**src/rtl/regfile_dump_reader_if.sv**
```systemverilog
// Bundle of CPU-side handshake, register-file read port and dump output stream
// for regfile_dump_reader. The master modport is the dump reader's view.
interface regfile_dump_reader_if;
  logic        start;
  logic        abort;
  logic        hold_req;
  logic        hold_ack;
  logic [1:0]  reg_index;
  logic [15:0] reg_data;
  logic [15:0] dout;
  logic [1:0]  dout_idx;
  logic        dout_valid;
  logic        dout_ready;
  logic        dout_last;
  logic        busy;
  logic        done;
  logic [15:0] checksum;

  modport master (
    input  start, abort, hold_ack, reg_data, dout_ready,
    output hold_req, reg_index, dout, dout_idx, dout_valid, dout_last,
           busy, done, checksum
  );

  modport slave (
    output start, abort, hold_ack, reg_data, dout_ready,
    input  hold_req, reg_index, dout, dout_idx, dout_valid, dout_last,
           busy, done, checksum
  );
endinterface

```
**src/rtl/regfile_dump_reader.sv**
```systemverilog
// Freezes the CPU register file, reads GPR0..3 one per cycle and streams each
// value out on a valid/ready beat while accumulating a 16-bit checksum.
module regfile_dump_reader (
  input  logic                   clk,
  input  logic                   reset_n,
  regfile_dump_reader_if.master  bus
);

  typedef enum logic [2:0] {
    S_IDLE,
    S_HOLD,
    S_READ,
    S_SEND,
    S_DONE
  } state_e;

  state_e      state_q;
  logic [1:0]  cnt_q;
  logic [15:0] dout_q;
  logic [1:0]  dout_idx_q;
  logic        dout_valid_q;
  logic        hold_req_q;
  logic        busy_q;
  logic        done_q;
  logic [15:0] checksum_q;

  always_ff @(posedge clk or negedge reset_n) begin
    if (!reset_n) begin
      state_q      <= S_IDLE;
      cnt_q        <= '0;
      dout_q       <= '0;
      dout_idx_q   <= '0;
      dout_valid_q <= 1'b0;
      hold_req_q   <= 1'b0;
      busy_q       <= 1'b0;
      done_q       <= 1'b0;
      checksum_q   <= '0;
    end else begin
      done_q <= 1'b0;
      case (state_q)
        S_IDLE: begin
          if (bus.start && !bus.abort) begin
            state_q    <= S_HOLD;
            cnt_q      <= '0;
            checksum_q <= '0;
            hold_req_q <= 1'b1;
            busy_q     <= 1'b1;
          end
        end
        S_HOLD, S_READ, S_SEND: begin
          // Abort outranks ack, capture and handshake; partial checksum is kept.
          if (bus.abort) begin
            state_q      <= S_IDLE;
            dout_valid_q <= 1'b0;
            hold_req_q   <= 1'b0;
            busy_q       <= 1'b0;
          end else if (state_q == S_HOLD) begin
            if (bus.hold_ack) begin
              state_q <= S_READ;
            end
          end else if (state_q == S_READ) begin
            dout_q       <= bus.reg_data;
            dout_idx_q   <= cnt_q;
            dout_valid_q <= 1'b1;
            checksum_q   <= checksum_q + bus.reg_data;
            state_q      <= S_SEND;
          end else if (dout_valid_q && bus.dout_ready) begin
            dout_valid_q <= 1'b0;
            if (cnt_q == 2'd3) begin
              state_q    <= S_DONE;
              hold_req_q <= 1'b0;
              done_q     <= 1'b1;
            end else begin
              cnt_q   <= cnt_q + 2'd1;
              state_q <= S_READ;
            end
          end
        end
        S_DONE: begin
          state_q <= S_IDLE;
          busy_q  <= 1'b0;
        end
        default: begin
          state_q      <= S_IDLE;
          dout_valid_q <= 1'b0;
          hold_req_q   <= 1'b0;
          busy_q       <= 1'b0;
        end
      endcase
    end
  end

  assign bus.reg_index  = cnt_q;
  assign bus.dout       = dout_q;
  assign bus.dout_idx   = dout_idx_q;
  assign bus.dout_valid = dout_valid_q;
  assign bus.dout_last  = dout_valid_q & (dout_idx_q == 2'd3);
  assign bus.hold_req   = hold_req_q;
  assign bus.busy       = busy_q;
  assign bus.done       = done_q;
  assign bus.checksum   = checksum_q;

endmodule

```
**src/flat_wrapper.sv**
```systemverilog
// flat-port wrapper written by rule: the top's interface ports become plain ports
module regfile_dump_reader_flat 
  (clk, reset_n, bus_start, bus_abort, bus_hold_ack, bus_reg_data, bus_dout_ready, bus_hold_req, bus_reg_index, bus_dout, bus_dout_idx, bus_dout_valid, bus_dout_last, bus_busy, bus_done, bus_checksum);
  regfile_dump_reader_if bus_i ();
  input  logic clk;
  input  logic reset_n;
  input wire logic [$bits(bus_i.start)-1:0] bus_start;
  input wire logic [$bits(bus_i.abort)-1:0] bus_abort;
  input wire logic [$bits(bus_i.hold_ack)-1:0] bus_hold_ack;
  input wire logic [$bits(bus_i.reg_data)-1:0] bus_reg_data;
  input wire logic [$bits(bus_i.dout_ready)-1:0] bus_dout_ready;
  output wire logic [$bits(bus_i.hold_req)-1:0] bus_hold_req;
  output wire logic [$bits(bus_i.reg_index)-1:0] bus_reg_index;
  output wire logic [$bits(bus_i.dout)-1:0] bus_dout;
  output wire logic [$bits(bus_i.dout_idx)-1:0] bus_dout_idx;
  output wire logic [$bits(bus_i.dout_valid)-1:0] bus_dout_valid;
  output wire logic [$bits(bus_i.dout_last)-1:0] bus_dout_last;
  output wire logic [$bits(bus_i.busy)-1:0] bus_busy;
  output wire logic [$bits(bus_i.done)-1:0] bus_done;
  output wire logic [$bits(bus_i.checksum)-1:0] bus_checksum;
  assign bus_i.start = bus_start;
  assign bus_i.abort = bus_abort;
  assign bus_i.hold_ack = bus_hold_ack;
  assign bus_i.reg_data = bus_reg_data;
  assign bus_i.dout_ready = bus_dout_ready;
  assign bus_hold_req = bus_i.hold_req;
  assign bus_reg_index = bus_i.reg_index;
  assign bus_dout = bus_i.dout;
  assign bus_dout_idx = bus_i.dout_idx;
  assign bus_dout_valid = bus_i.dout_valid;
  assign bus_dout_last = bus_i.dout_last;
  assign bus_busy = bus_i.busy;
  assign bus_done = bus_i.done;
  assign bus_checksum = bus_i.checksum;
  regfile_dump_reader u_core (.clk(clk), .reset_n(reset_n), .bus(bus_i));
endmodule
```
**config.mk**
```make
export PLATFORM = ihp-sg13g2
export DESIGN_NAME = regfile_dump_reader_flat
export DESIGN_NICKNAME = d
export VERILOG_FILES = /design/src/rtl/regfile_dump_reader_if.sv /design/src/rtl/regfile_dump_reader.sv /design/src/flat_wrapper.sv
export SDC_FILE = /design/constraint.sdc
export NUM_CORES = 1
export LEC_CHECK = 0
export BUFFER_PORTS_ARGS = -buffer_cell sg13g2_buf_1
export CORE_MARGIN = 22
export CORE_UTILIZATION = 47
export CTS_CLUSTER_SIZE = 4
export DETAILED_ROUTE_END_ITERATION = 10
export GPL_TIMING_DRIVEN = 0
export PLACE_DENSITY = 0.71
export REMOVE_ABC_BUFFERS = 1
export SYNTH_ARGS = -nofsm -noshare
export SYNTH_HDL_FRONTEND = slang
export SYNTH_SLANG_ARGS = --single-unit
```
**constraint.sdc**
```tcl
create_clock -name clk -period 2 [get_ports clk]
set_input_delay 0.1 -clock clk [delete_from_list [all_inputs] [get_ports clk]]
set_output_delay 0.1 -clock clk [all_outputs]
set_load 0.01 [all_outputs]
```
# Word-level counts from Yosys, hierarchy flattened
# Index checks and enable logic that the tools add are counted.
[word_totals]
ff_bits = 43
input_bits = 22
output_inout_bits = 41
word_cells = 91
[op_classes]
n_bitwise = 5
n_eq_ne = 21
add_sub_neg = 2
reduce_logical = 14
muxes = 40
[ops]
columns = ["cell", "count"]
rows = [
  ["16-bit 2-to-1 mux", 4],
  ["16-bit one-hot mux with 2 select lines", 1],
  ["3-bit 2-to-1 mux", 7],
  ["1-bit 2-to-1 mux", 17],
  ["16-bit adder", 1],
  ["2-bit 2-to-1 mux", 6],
  ["2-bit != test, second input constant", 5],
  ["7-bit AND reduction", 1],
  ["3-bit by 2-bit equality test with 1-bit output, second input constant", 2],
  ["2-bit by 1-bit != test with 1-bit output, second input constant", 3],
  ["3-bit by 2-bit != test with 1-bit output, second input constant", 2],
  ["3-bit != test, second input constant", 2],
  ["3-bit one-hot mux with 2 select lines", 1],
  ["3-bit AND reduction", 2],
  ["6-bit AND reduction", 1],
  ["5-bit by 2-bit != test with 1-bit output, second input constant", 1],
  ["5-bit AND reduction", 1],
  ["2-bit equality test, second input constant", 2],
  ["4-bit by 2-bit != test with 1-bit output, second input constant", 1],
  ["4-bit != test, second input constant", 1],
  ["1-bit inverter", 4],
  ["1-bit one-hot mux with 2 select lines", 2],
  ["2-bit one-hot mux with 2 select lines", 1],
  ["4-bit AND reduction", 1],
  ["12 further kinds", 13],
]

# Logic depth before layout (Yosys ltp)
# Gate-level depths: netlist of the first run.
[depth]
ltp_word = 7
depth_mapped = 13
ltp_nobuf = 12

# Worst setup path after synthesis of the first run
# OpenSTA, ideal clock, no wires.
[synth_path]
kind = "reg2reg"
start = "reg u_core.checksum_q[4] (netlist: u_core.bus.checksum[4])"
end = "reg u_core.checksum_q[15] (netlist: u_core.bus.checksum[15])"
period_less_slack_ps = 1578
t_required_ps = 1876
setup_time_ps = 124
n_path_buf = 0
arrival_time_ps = 1454
path_stages_with_launch = 13
setup_slack_ps = 422
cell_sequence = "dfrbpq_1 o21ai_1 a221oi_1 nor3_2 nor3_1 o21ai_1 nand3_1 nand3b_1 a21oi_2 a221oi_1 xnor2_1 a22oi_1 o21ai_1"
[synth_between]
elab_chain_len = 5
[synth_lines]
columns = ["item", "line_no", "rtl"]
rows = [
  ["start: declaration", "regfile_dump_reader.sv:25", "logic [15:0] checksum_q;"],
  ["start signal: assignment", "regfile_dump_reader.sv:65", "checksum_q <= checksum_q + bus.reg_data;"],
  ["16-bit adder", "regfile_dump_reader.sv:65", ""],
  ["16-bit 2-to-1 mux", "regfile_dump_reader.sv:61", "end else if (state_q == S_READ) begin"],
  ["16-bit 2-to-1 mux", "regfile_dump_reader.sv:57", "end else if (state_q == S_HOLD) begin"],
  ["16-bit 2-to-1 mux", "regfile_dump_reader.sv:52", "if (bus.abort) begin"],
  ["16-bit one-hot mux with 2 select lines", "regfile_dump_reader.sv:40", "case (state_q)"],
]
# Every way passes these cells. The select of a mux whose other input is x is not followed.
# A chain may end at the register's enable or synchronous reset.

# Worst setup path in the final report of the first run
# Same ends and word-level chain as after synthesis.

==> results of run 1 <==
layer usage:
layer,global-route usage,share of wire
Metal5,0,0
Metal4,0,0.023
Metal3,0.1055,0.45
Metal2,0.1718,0.53
cells in the final DEF, fill, tap and decap left out, types with 4 or more instances in the layout:
master / Yosys / layout
or2_1: 6 / 6
nand3_1: 5 / 5
dfrbpq_1: 43 / 43
xor2_1: 5 / 5
nor2b_1: 4 / 4
a22oi_1: 9 / 9
nor3_1: 7 / 7
and2_1: 9 / 9
a21oi_1: 22 / 22
a221oi_1: 4 / 4
nor2_1: 33 / 33
xnor2_1: 11 / 11
o21ai_1: 45 / 45
inv_1: 17 / 22
buf_1: 7 / 85
buf_4: 2 / 9
nand2_1: 31 / 31
a21o_1: 7 / 7
nand3b_1: 5 / 5
mux2_1: 12 / 12
layout make-up:
| cell class | count | area (um^2) | area share |
|---|---|---|---|
| clock buffers | 9 | 130.6 | 0.02467 |
| clock inverters | 5 | 27.22 | 0.005141 |
| inverters | 18 | 103.4 | 0.01953 |
| multi-input cells | 229 | 2292 | 0.4328 |
| repair buffers | 87 | 635.0 | 0.1199 |
| flip-flops and latches | 43 | 2107 | 0.3979 |
critical path, stage by stage, from the launching register on:
cell      delay (ns)
dfrbpq_1        0.19
buf_1           0.14
o21ai_1         0.08
a221oi_1        0.19
nor3_2          0.09
nor3_1          0.11
o21ai_1         0.12
nand3_1         0.06
nand3b_1        0.18
a21oi_2         0.14
a221oi_1        0.13
xnor2_1         0.13
a22oi_1         0.10
o21ai_1         0.05
registers in the layout, indices dropped and copies added (netlist names):
name / flops
u_core.bus.checksum: 16
u_core.bus.hold_req: 1
u_core.bus.dout: 16
u_core.bus.dout_valid: 1
u_core.state_q: 3
u_core.bus.dout_idx: 2
u_core.bus.busy: 1
u_core.bus.reg_index: 2
u_core.bus.done: 1
repair_timing:
item | in CTS | in global routing
hold buffers | 0 | 0
setup buffers | 0 | 1
resized for setup | 0 | 2
endpoints found under the setup margin | 0 | 4
stage by stage:
stage                     worst slack, ns  std cells  hold slack [ns]  total power, mW  utilization
after global routing             -0.04346        391          0.08285            2.691       0.5422
after CTS                          0.1157        390          0.08765            2.581       0.5411
after floorplan                   0.01323        290           0.1970            1.937            -
after global placement            -0.6084        352           0.2701            2.169       0.5071
after detailed placement           0.1450        376           0.2747            2.204       0.5249
final                              0.1537        391          0.09514            2.553       0.5422
cells by family after synthesis:
group,Yosys count,synth area share
simple gates,112,0.2052
compound gates,88,0.1864
flops,43,0.4528
buf+inv,30,0.05461
xor+xnor,16,0.04993
mux,13,0.05110
report_power, final:
part	total [mW]	internal, mW	switching [mW]
clock network	0.378	0.173	0.205
registers	1.58	1.47	0.108
logic	0.594	0.260	0.334
final timing paths:
kind                                                     from                                   to  slack [ns]
min reg2reg                    u_core.bus.dout[5]$_DFFE_PN0P_       u_core.bus.dout[5]$_DFFE_PN0P_        0.28
min in group asynchronous                             reset_n      u_core.bus.dout[13]$_DFFE_PN0P_        0.22
max in group asynchronous                             reset_n       u_core.bus.dout[1]$_DFFE_PN0P_        1.39
min                                          bus_reg_data[15]      u_core.bus.dout[15]$_DFFE_PN0P_         0.1
max reg2reg                u_core.bus.checksum[4]$_DFFE_PN0P_  u_core.bus.checksum[15]$_DFFE_PN0P_        0.15
max                        u_core.bus.checksum[4]$_DFFE_PN0P_  u_core.bus.checksum[15]$_DFFE_PN0P_        0.15
Yosys cell counts (all sizes together):
cell type	number	area [um^2]
o21ai	45	408.2
dfrbpq	43	2107
nor2	34	250.4
nand2	31	225.0
a21oi	23	214.1
inv	18	103.4
mux2	13	237.7
buf	12	150.6
xnor2	11	159.7
a22oi	9	97.64
and2	9	81.65
nor3	9	96.16
or2	8	76.20
a21o	7	88.91
nand3	5	45.36
nand3b	5	63.50
xor2	5	72.58
a221oi	4	58.06
nor2b	4	36.29
nor4	2	21.77
or3	2	25.40
and3	1	12.70
nand2b	1	9.072
nand4	1	10.89
==> results.toml, run 1 <==
[cts]
cts_buffers = 9
ctsLongestPathBuffers = 2
cts_tree = "done"
path_clk_slew_ns = 0.05
clock-root-buffer = "buf_4"
htree_levels = 3
cts.sinks = 43
clk-insertion-delay-late_ns = 0.23

[timing]
setup_viol = 0
max_freq_ghz = 0.5416
final.setup.tns_ns = 0
slew_headroom = 0.7974
drv_fanout = 0
worst_pin_slew_ns = 0.5081
maxSlewViolCount = 0
period_share = 0.9231
rsz0062_at_grt = "yes"
fin_crit_ns = 1.846
hold_viol = 0
clock_skew_ns = 0.009769

[route]
drt-total-wl_mm = 9.633
dr_wl_metal3_mm = 4.329
first_pass_iters = 4
metal2Wirelength_mm = 5.078
vias_per_cell = 5.969
vias = 2334
routedWlPerCell_um = 24.64
ant_nets = 0
drtIter0Drc = 169
route.detailed.drc = 0
wl_metal4_um = 225

[worst_hold_path]
min_path_cells = 2
hp-class = "input port to register"

[final_layout]
drive_gt1_frac = 0.04859
final_cell_area_um2 = 5294
areaGrowthSynthToFinish_pct = 13.81
insertedDiodeCount = 0
final_nets = 410
nFillCells = 564

[grt]
grt_pass1_vias = 2311
grt_first_pass_wirelength_mm = 15.11
grt_usage = 0.06727
grt_overflow = 0
antenna_found_initial = 0
grt_max_degree = 9

[floorplanning]
ios = 63
taps = 0
core_um2 = 9765
placementRows = 26
initial_core_util = 0.4764
die_area_um2 = 20590
die_x_um = 143.5
die_y_um = 143.5

[synthesis]
ys_warn_count = 1
syn-instance-count = 302
ys_types = 32
synth-seq-area-share = 0.4528
ys_ff_latch = 43
netlist_area_um2 = 4652
avgSynthCellArea_um2 = 15.40

[placement]
place_area_um2 = 5126
dp_hpwl_mm = 7.567
io_buffers = 62
place.gp.congestion = 0.5061

[run]
cap_violations = 0

[setup_path]
cp_max_fo = 8
start_kind = "register"
crit_path_end_kind = "register"
crit_type = "register to register"
crit_required_ns = 2.11
reg2regPathDepth = 13
arrival_ns = 1.96

[power]
powerDensity_nw_per_um2 = 482.2
vdd_drop_max_mv = 4.297
leakage_nw = 300.0

[run_status]
status = "complete, no violations"
No activity file was read; power rests on OpenSTA's default activity.
==> run 2, diff against run 1 <==
- CORE_ASPECT_RATIO: unset -> 0.75
==> results.toml, run 2 (synthesis results as in run 1) <==
[run_status]
status = "complete, no violations"

[timing]
fin_crit_ns = 1.868
rsz0062_at_grt = "no"
clock_skew_ns = 0.006477
maxSlewViolCount = 0
final.setup.tns_ns = 0
worst_pin_slew_ns = 0.6515
slew_headroom = 0.7402
drv_fanout = 0
period_share = 0.9341
max_freq_ghz = 0.5353
setup_viol = 0
hold_viol = 0

[run]
cap_violations = 0

[placement]
place.gp.congestion = 0.5199
place_area_um2 = 5126
io_buffers = 62
dp_hpwl_mm = 7.830

[floorplanning]
taps = 0
die_y_um = 130.2
core_um2 = 9540
initial_core_util = 0.4876
ios = 63
die_x_um = 158.9
die_area_um2 = 20680
placementRows = 22

[grt]
grt_usage = 0.06582
grt_first_pass_wirelength_mm = 15.54
antenna_found_initial = 0
grt_pass1_vias = 2399
grt_max_degree = 9
grt_overflow = 0

[route]
routedWlPerCell_um = 25.16
route.detailed.drc = 0
drtIter0Drc = 104
metal2Wirelength_mm = 4.966
vias = 2427
ant_nets = 0
drt-total-wl_mm = 9.915
first_pass_iters = 4
wl_metal4_um = 241
vias_per_cell = 6.160
dr_wl_metal3_mm = 4.706

[setup_path]
cp_max_fo = 8
crit_path_end_kind = "register"
arrival_ns = 1.98
crit_required_ns = 2.12
crit_type = "register to register"
start_kind = "register"

[power]
powerDensity_nw_per_um2 = 481.9
leakage_nw = 293.2
vdd_drop_max_mv = 8.386

[cts]
htree_levels = 3
path_clk_slew_ns = 0.04
cts.sinks = 43
cts_tree = "done"
clk-insertion-delay-late_ns = 0.23
ctsLongestPathBuffers = 2
cts_buffers = 9
clock-root-buffer = "buf_4"

[final_layout]
final_cell_mix = "buf_1 (88), o21ai_1 (45), dfrbpq_1 (43)"
mostFrequentLayoutCell = "buf_1"
nFillCells = 521
final_nets = 413
areaGrowthSynthToFinish_pct = 14.27
drive_gt1_frac = 0.04822
final_cell_area_um2 = 5316
insertedDiodeCount = 0

[worst_hold_path]
hp-class = "input port to register"
[run 2: changes by cell type in the layout (fill, tap and decap cells not counted), sizes merged]
cell	delta
buf	+3
[run 2: per-stage QoR]
step                worst slack (ns)  cells  power (mW)  hold slack, ns    util
floorplan                    0.01323    290       1.937          0.1970       -
global placement             -0.6698    352       2.171          0.2701  0.5190
detailed placement            0.1164    376       2.208          0.2865  0.5373
CTS                          0.07232    390       2.585         0.08265  0.5538
global route                 0.01955    394       2.703         0.07576  0.5572
finish                        0.1318    394       2.562         0.08991  0.5572
[run 2: worst paths after layout]
check	from	endpoint	slack [ns]	depth (start not counted)
min	bus_reg_data[15]	u_core.bus.dout[15]$_DFFE_PN0P_	0.09	2
min in group asynchronous	reset_n	u_core.bus.dout[6]$_DFFE_PN0P_	0.23	2
max reg2reg	u_core.bus.checksum[5]$_DFFE_PN0P_	u_core.bus.checksum[14]$_DFFE_PN0P_	0.13	14
min reg2reg	u_core.bus.dout[9]$_DFFE_PN0P_	u_core.bus.dout[9]$_DFFE_PN0P_	0.30	2
max in group asynchronous	reset_n	u_core.bus.dout_idx[0]$_DFFE_PN0P_	1.36	3
max	u_core.bus.checksum[5]$_DFFE_PN0P_	u_core.bus.checksum[14]$_DFFE_PN0P_	0.13	14
[run 2: layout make-up]
class / instances / area (um^2) / share of cell area
Inverter: 18 / 103.4 / 0.01945
Clock buffer: 9 / 130.6 / 0.02457
Timing Repair Buffer: 90 / 656.8 / 0.1235
Sequential cell: 43 / 2107 / 0.3962
Clock inverter: 5 / 27.22 / 0.005119
Multi-Input combinational cell: 229 / 2292 / 0.4311
[run 2: layer usage]
metal | track usage | share of wire | vias to the layer above
Metal5 | 0 | 0 | -
Metal4 | 0.001092 | 0.024 | 0
Metal3 | 0.1126 | 0.47 | 55
Metal2 | 0.1544 | 0.50 | 1119
Metal1 | - | - | 1253
[run 2: what timing repair did]
| action | CTS | global route |
|---|---|---|
| setup buffers | 0 | 4 |
| hold buffers | 0 | 0 |
| setup endpoints to repair | 0 | 2 |
| resized for setup | 0 | 2 |
[run 2: critical path, cell delays in order, from the launching register on]
cell and delay, ns:
dfrbpq_1 0.18, buf_1 0.15, o21ai_1 0.08, a221oi_1 0.20, nor3_2 0.09, nor3_1 0.13, o21ai_1 0.13, nand3_1 0.06
nand3b_1 0.15, a21oi_2 0.12, buf_1 0.11, and2_1 0.11, a221oi_1 0.08, a21oi_1 0.09, a21o_1 0.08
[run 2: power breakdown]
| group | internal (mW) | switching [mW] |
|---|---|---|
| Sequential | 1.47 | 0.110 |
| Combinational | 0.263 | 0.339 |
| Clock | 0.173 | 0.204 |
==> run 3, diff against run 2 <==
- ABC_AREA: unset -> 1
- PLACE_DENSITY: 0.71 -> 0.72
==> results.toml, run 3 <==
[route]
vias_per_cell = 5.579
ant_nets = 0
drt-total-wl_mm = 8.983
routedWlPerCell_um = 23.33
route.detailed.drc = 0
vias = 2148
drtIter0Drc = 88
first_pass_iters = 4

[power]
vdd_drop_max_mv = 5.431
powerDensity_nw_per_um2 = 683.5
leakage_nw = 257.1

[cts]
cts_buffers = 9
hold_buffers = 0
path_clk_slew_ns = 0.04
ctsLongestPathBuffers = 2
htree_levels = 3
clk-insertion-delay-late_ns = 0.23
clock-root-buffer = "buf_4"
cts_resized = 0
cts.sinks = 43
post-cts-setup-buffer-count = 0
cts_tree = "done"

[synthesis]
synth_ff_type = "dfrbpq_1"
ys_types = 22
synthTopCellsByCount = "nand2_1 (50), dfrbpq_1 (43), inv_1 (42)"
ys_warn_count = 1
synth_top_area_frac = 0.4852
synth.top_cells.by_area = "dfrbpq_1 (49%), nand2_1 (8.4%), nor2_1 (6.2%)"
syn-instance-count = 298
avgSynthCellArea_um2 = 14.57
ys_ff_latch = 43
post-synth-top-count-cell = "nand2_1"
netlist_area_um2 = 4342
synth-seq-area-share = 0.4852
yosysTopAreaCell = "dfrbpq_1"

[setup_path]
arrival_ns = 1.86
max_stage_delay_ns = 0.22
cp-startpoint = "u_core.bus.checksum[0]$_DFFE_PN0P_"
cp_max_fo = 3
critical_path.slowest_cell = "dfrbpq_1"
start_kind = "register"
r2r-start = "u_core.bus.checksum[0]$_DFFE_PN0P_"
crit_type = "register to register"
crit_chain = "nand2_2, o21ai_1, nand2_2, nand2_2, nand2_2, nand2_2, nand2_2, nand2_2, nand3_1, nand2b_2, nand3_1, nand2b_2, nand3_1, nand2_2, nand2_2, nand2_2, nand2_2, nand2_2, nand3_1, nand2_1"
crit_required_ns = 2.12
crit_path_end_kind = "register"
cp_common_cell = "nand2_2"

[final_layout]
final_cell_area_um2 = 4999
mostFrequentLayoutCell = "buf_1"
final_nets = 404
insertedDiodeCount = 0
final_cell_mix = "buf_1 (78), nand2_1 (50), inv_1 (47)"
drive_gt1_frac = 0.07792
areaGrowthSynthToFinish_pct = 15.13
multi_input_area_um2 = 1940
nFillCells = 509
final_util = 0.5679
regArea_um2 = 2107

[placement]
place.gp.congestion = 0.5202
place_area_um2 = 4841
io_buffers = 62
dp_hpwl_mm = 7.241

[run_status]
status = "complete, no violations"

[grt]
antenna_found_initial = 0
grt_pass1_vias = 2158
grt_overflow = 0
grt_first_pass_wirelength_mm = 13.74
grt_max_degree = 9
grt_usage = 0.06366

[timing]
clock_skew_ns = 0.005129
max_freq_ghz = 0.5742
hold_viol = 0
period_share = 0.8708
slew_headroom = 0.9008
setup_viol = 0
drv_fanout = 0
final.setup.tns_ns = 0
rsz0062_at_grt = "no"
worst_pin_slew_ns = 0.2487
fin_crit_ns = 1.742
maxSlewViolCount = 0

[floorplanning]
taps = 0
core_um2 = 8802
ios = 63
die_area_um2 = 19720
placementRows = 21
die_y_um = 127.2
initial_core_util = 0.4933
die_x_um = 155.0

[worst_hold_path]
hp-class = "input port to register"
hp-start = "bus_reg_data[4]"

[run]
cap_violations = 0
==> run 3: cell types whose count changed after synthesis, sizes merged, moves of 8 or more <==
cell,delta
a22oi,-9
inv,+24
nand2,+38
nand3,+11
o21ai,-22
or2,-8
xnor2,-8
==> run 3: where the power goes <==
part	internal [mW]	total, mW	switching (mW)
clock	0.173	0.375	0.202
sequential	1.69	1.85	0.160
combinational	0.491	1.20	0.705
==> run 3: cell type report <==
cell class,count,area share
Sequential cell,43,0.4214
Inverter,42,0.04573
Clock inverter,5,0.005445
Multi-Input combinational cell,208,0.3880
Clock buffer,9,0.02613
Timing Repair Buffer,78,0.1132
==> run 3: final timing paths <==
check	to	slack, ns	cells past startpoint
setup reg to reg	u_core.bus.checksum[14]$_DFFE_PN0P_	0.26	20
hold / removal	u_core.bus.dout[4]$_DFFE_PN0P_	0.05	3
min in group asynchronous	u_core.bus.dout[8]$_DFFE_PN0P_	0.22	2
setup / recovery	u_core.bus.checksum[14]$_DFFE_PN0P_	0.26	20
max in group asynchronous	u_core.bus.done$_DFF_PN0_	1.38	3
hold reg to reg	u_core.bus.busy$_DFFE_PN0P_	0.30	2
==> run 3: metal layers <==
layer   vias to the layer above  routed length (um)  global-route usage
Metal1                     1147                   -                   -
Metal2                      975                4619              0.1526
Metal3                       26                4192              0.1063
Metal4                        0                 171            0.001664
Metal5                        -                   0                   0
==> run 3: kinds of logic (layout without fill, tap and decap cells) <==
kind of cell              Yosys count  count (layout)  share of synthesized area
DFF                                43              43                     0.4852
xor gates and xnor gates            9               9                    0.03009
and+or+nand+nor                   143             143                     0.2746
buffers and inverters              47             134                    0.06812
muxes                              11              11                    0.04597
AOI/OAI and AO/OA                  45              45                    0.09611
==> run 3: metrics by stage <==
step / worst slack [ns] / cells / hold WS [ns] / power, mW
2_1_floorplan: -0.1356 / 293 / 0.1970 / 2.640
3_3_place_gp: -1.199 / 355 / 0.2860 / 3.033
3_5_place_dp: 0.2599 / 371 / 0.2897 / 3.081
4_1_cts: 0.2396 / 385 / 0.04017 / 3.461
5_1_grt: 0.08468 / 385 / 0.03455 / 3.654
6_report: 0.2584 / 385 / 0.04861 / 3.416
==> run 3: critical path, delay by kind of cell (launching register included) <==
| kind | cells | cell delay [ns] |
|---|---|---|
| compound gates | 1 | 0.14 |
| simple gates | 19 | 1.25 |
| flops | 1 | 0.22 |
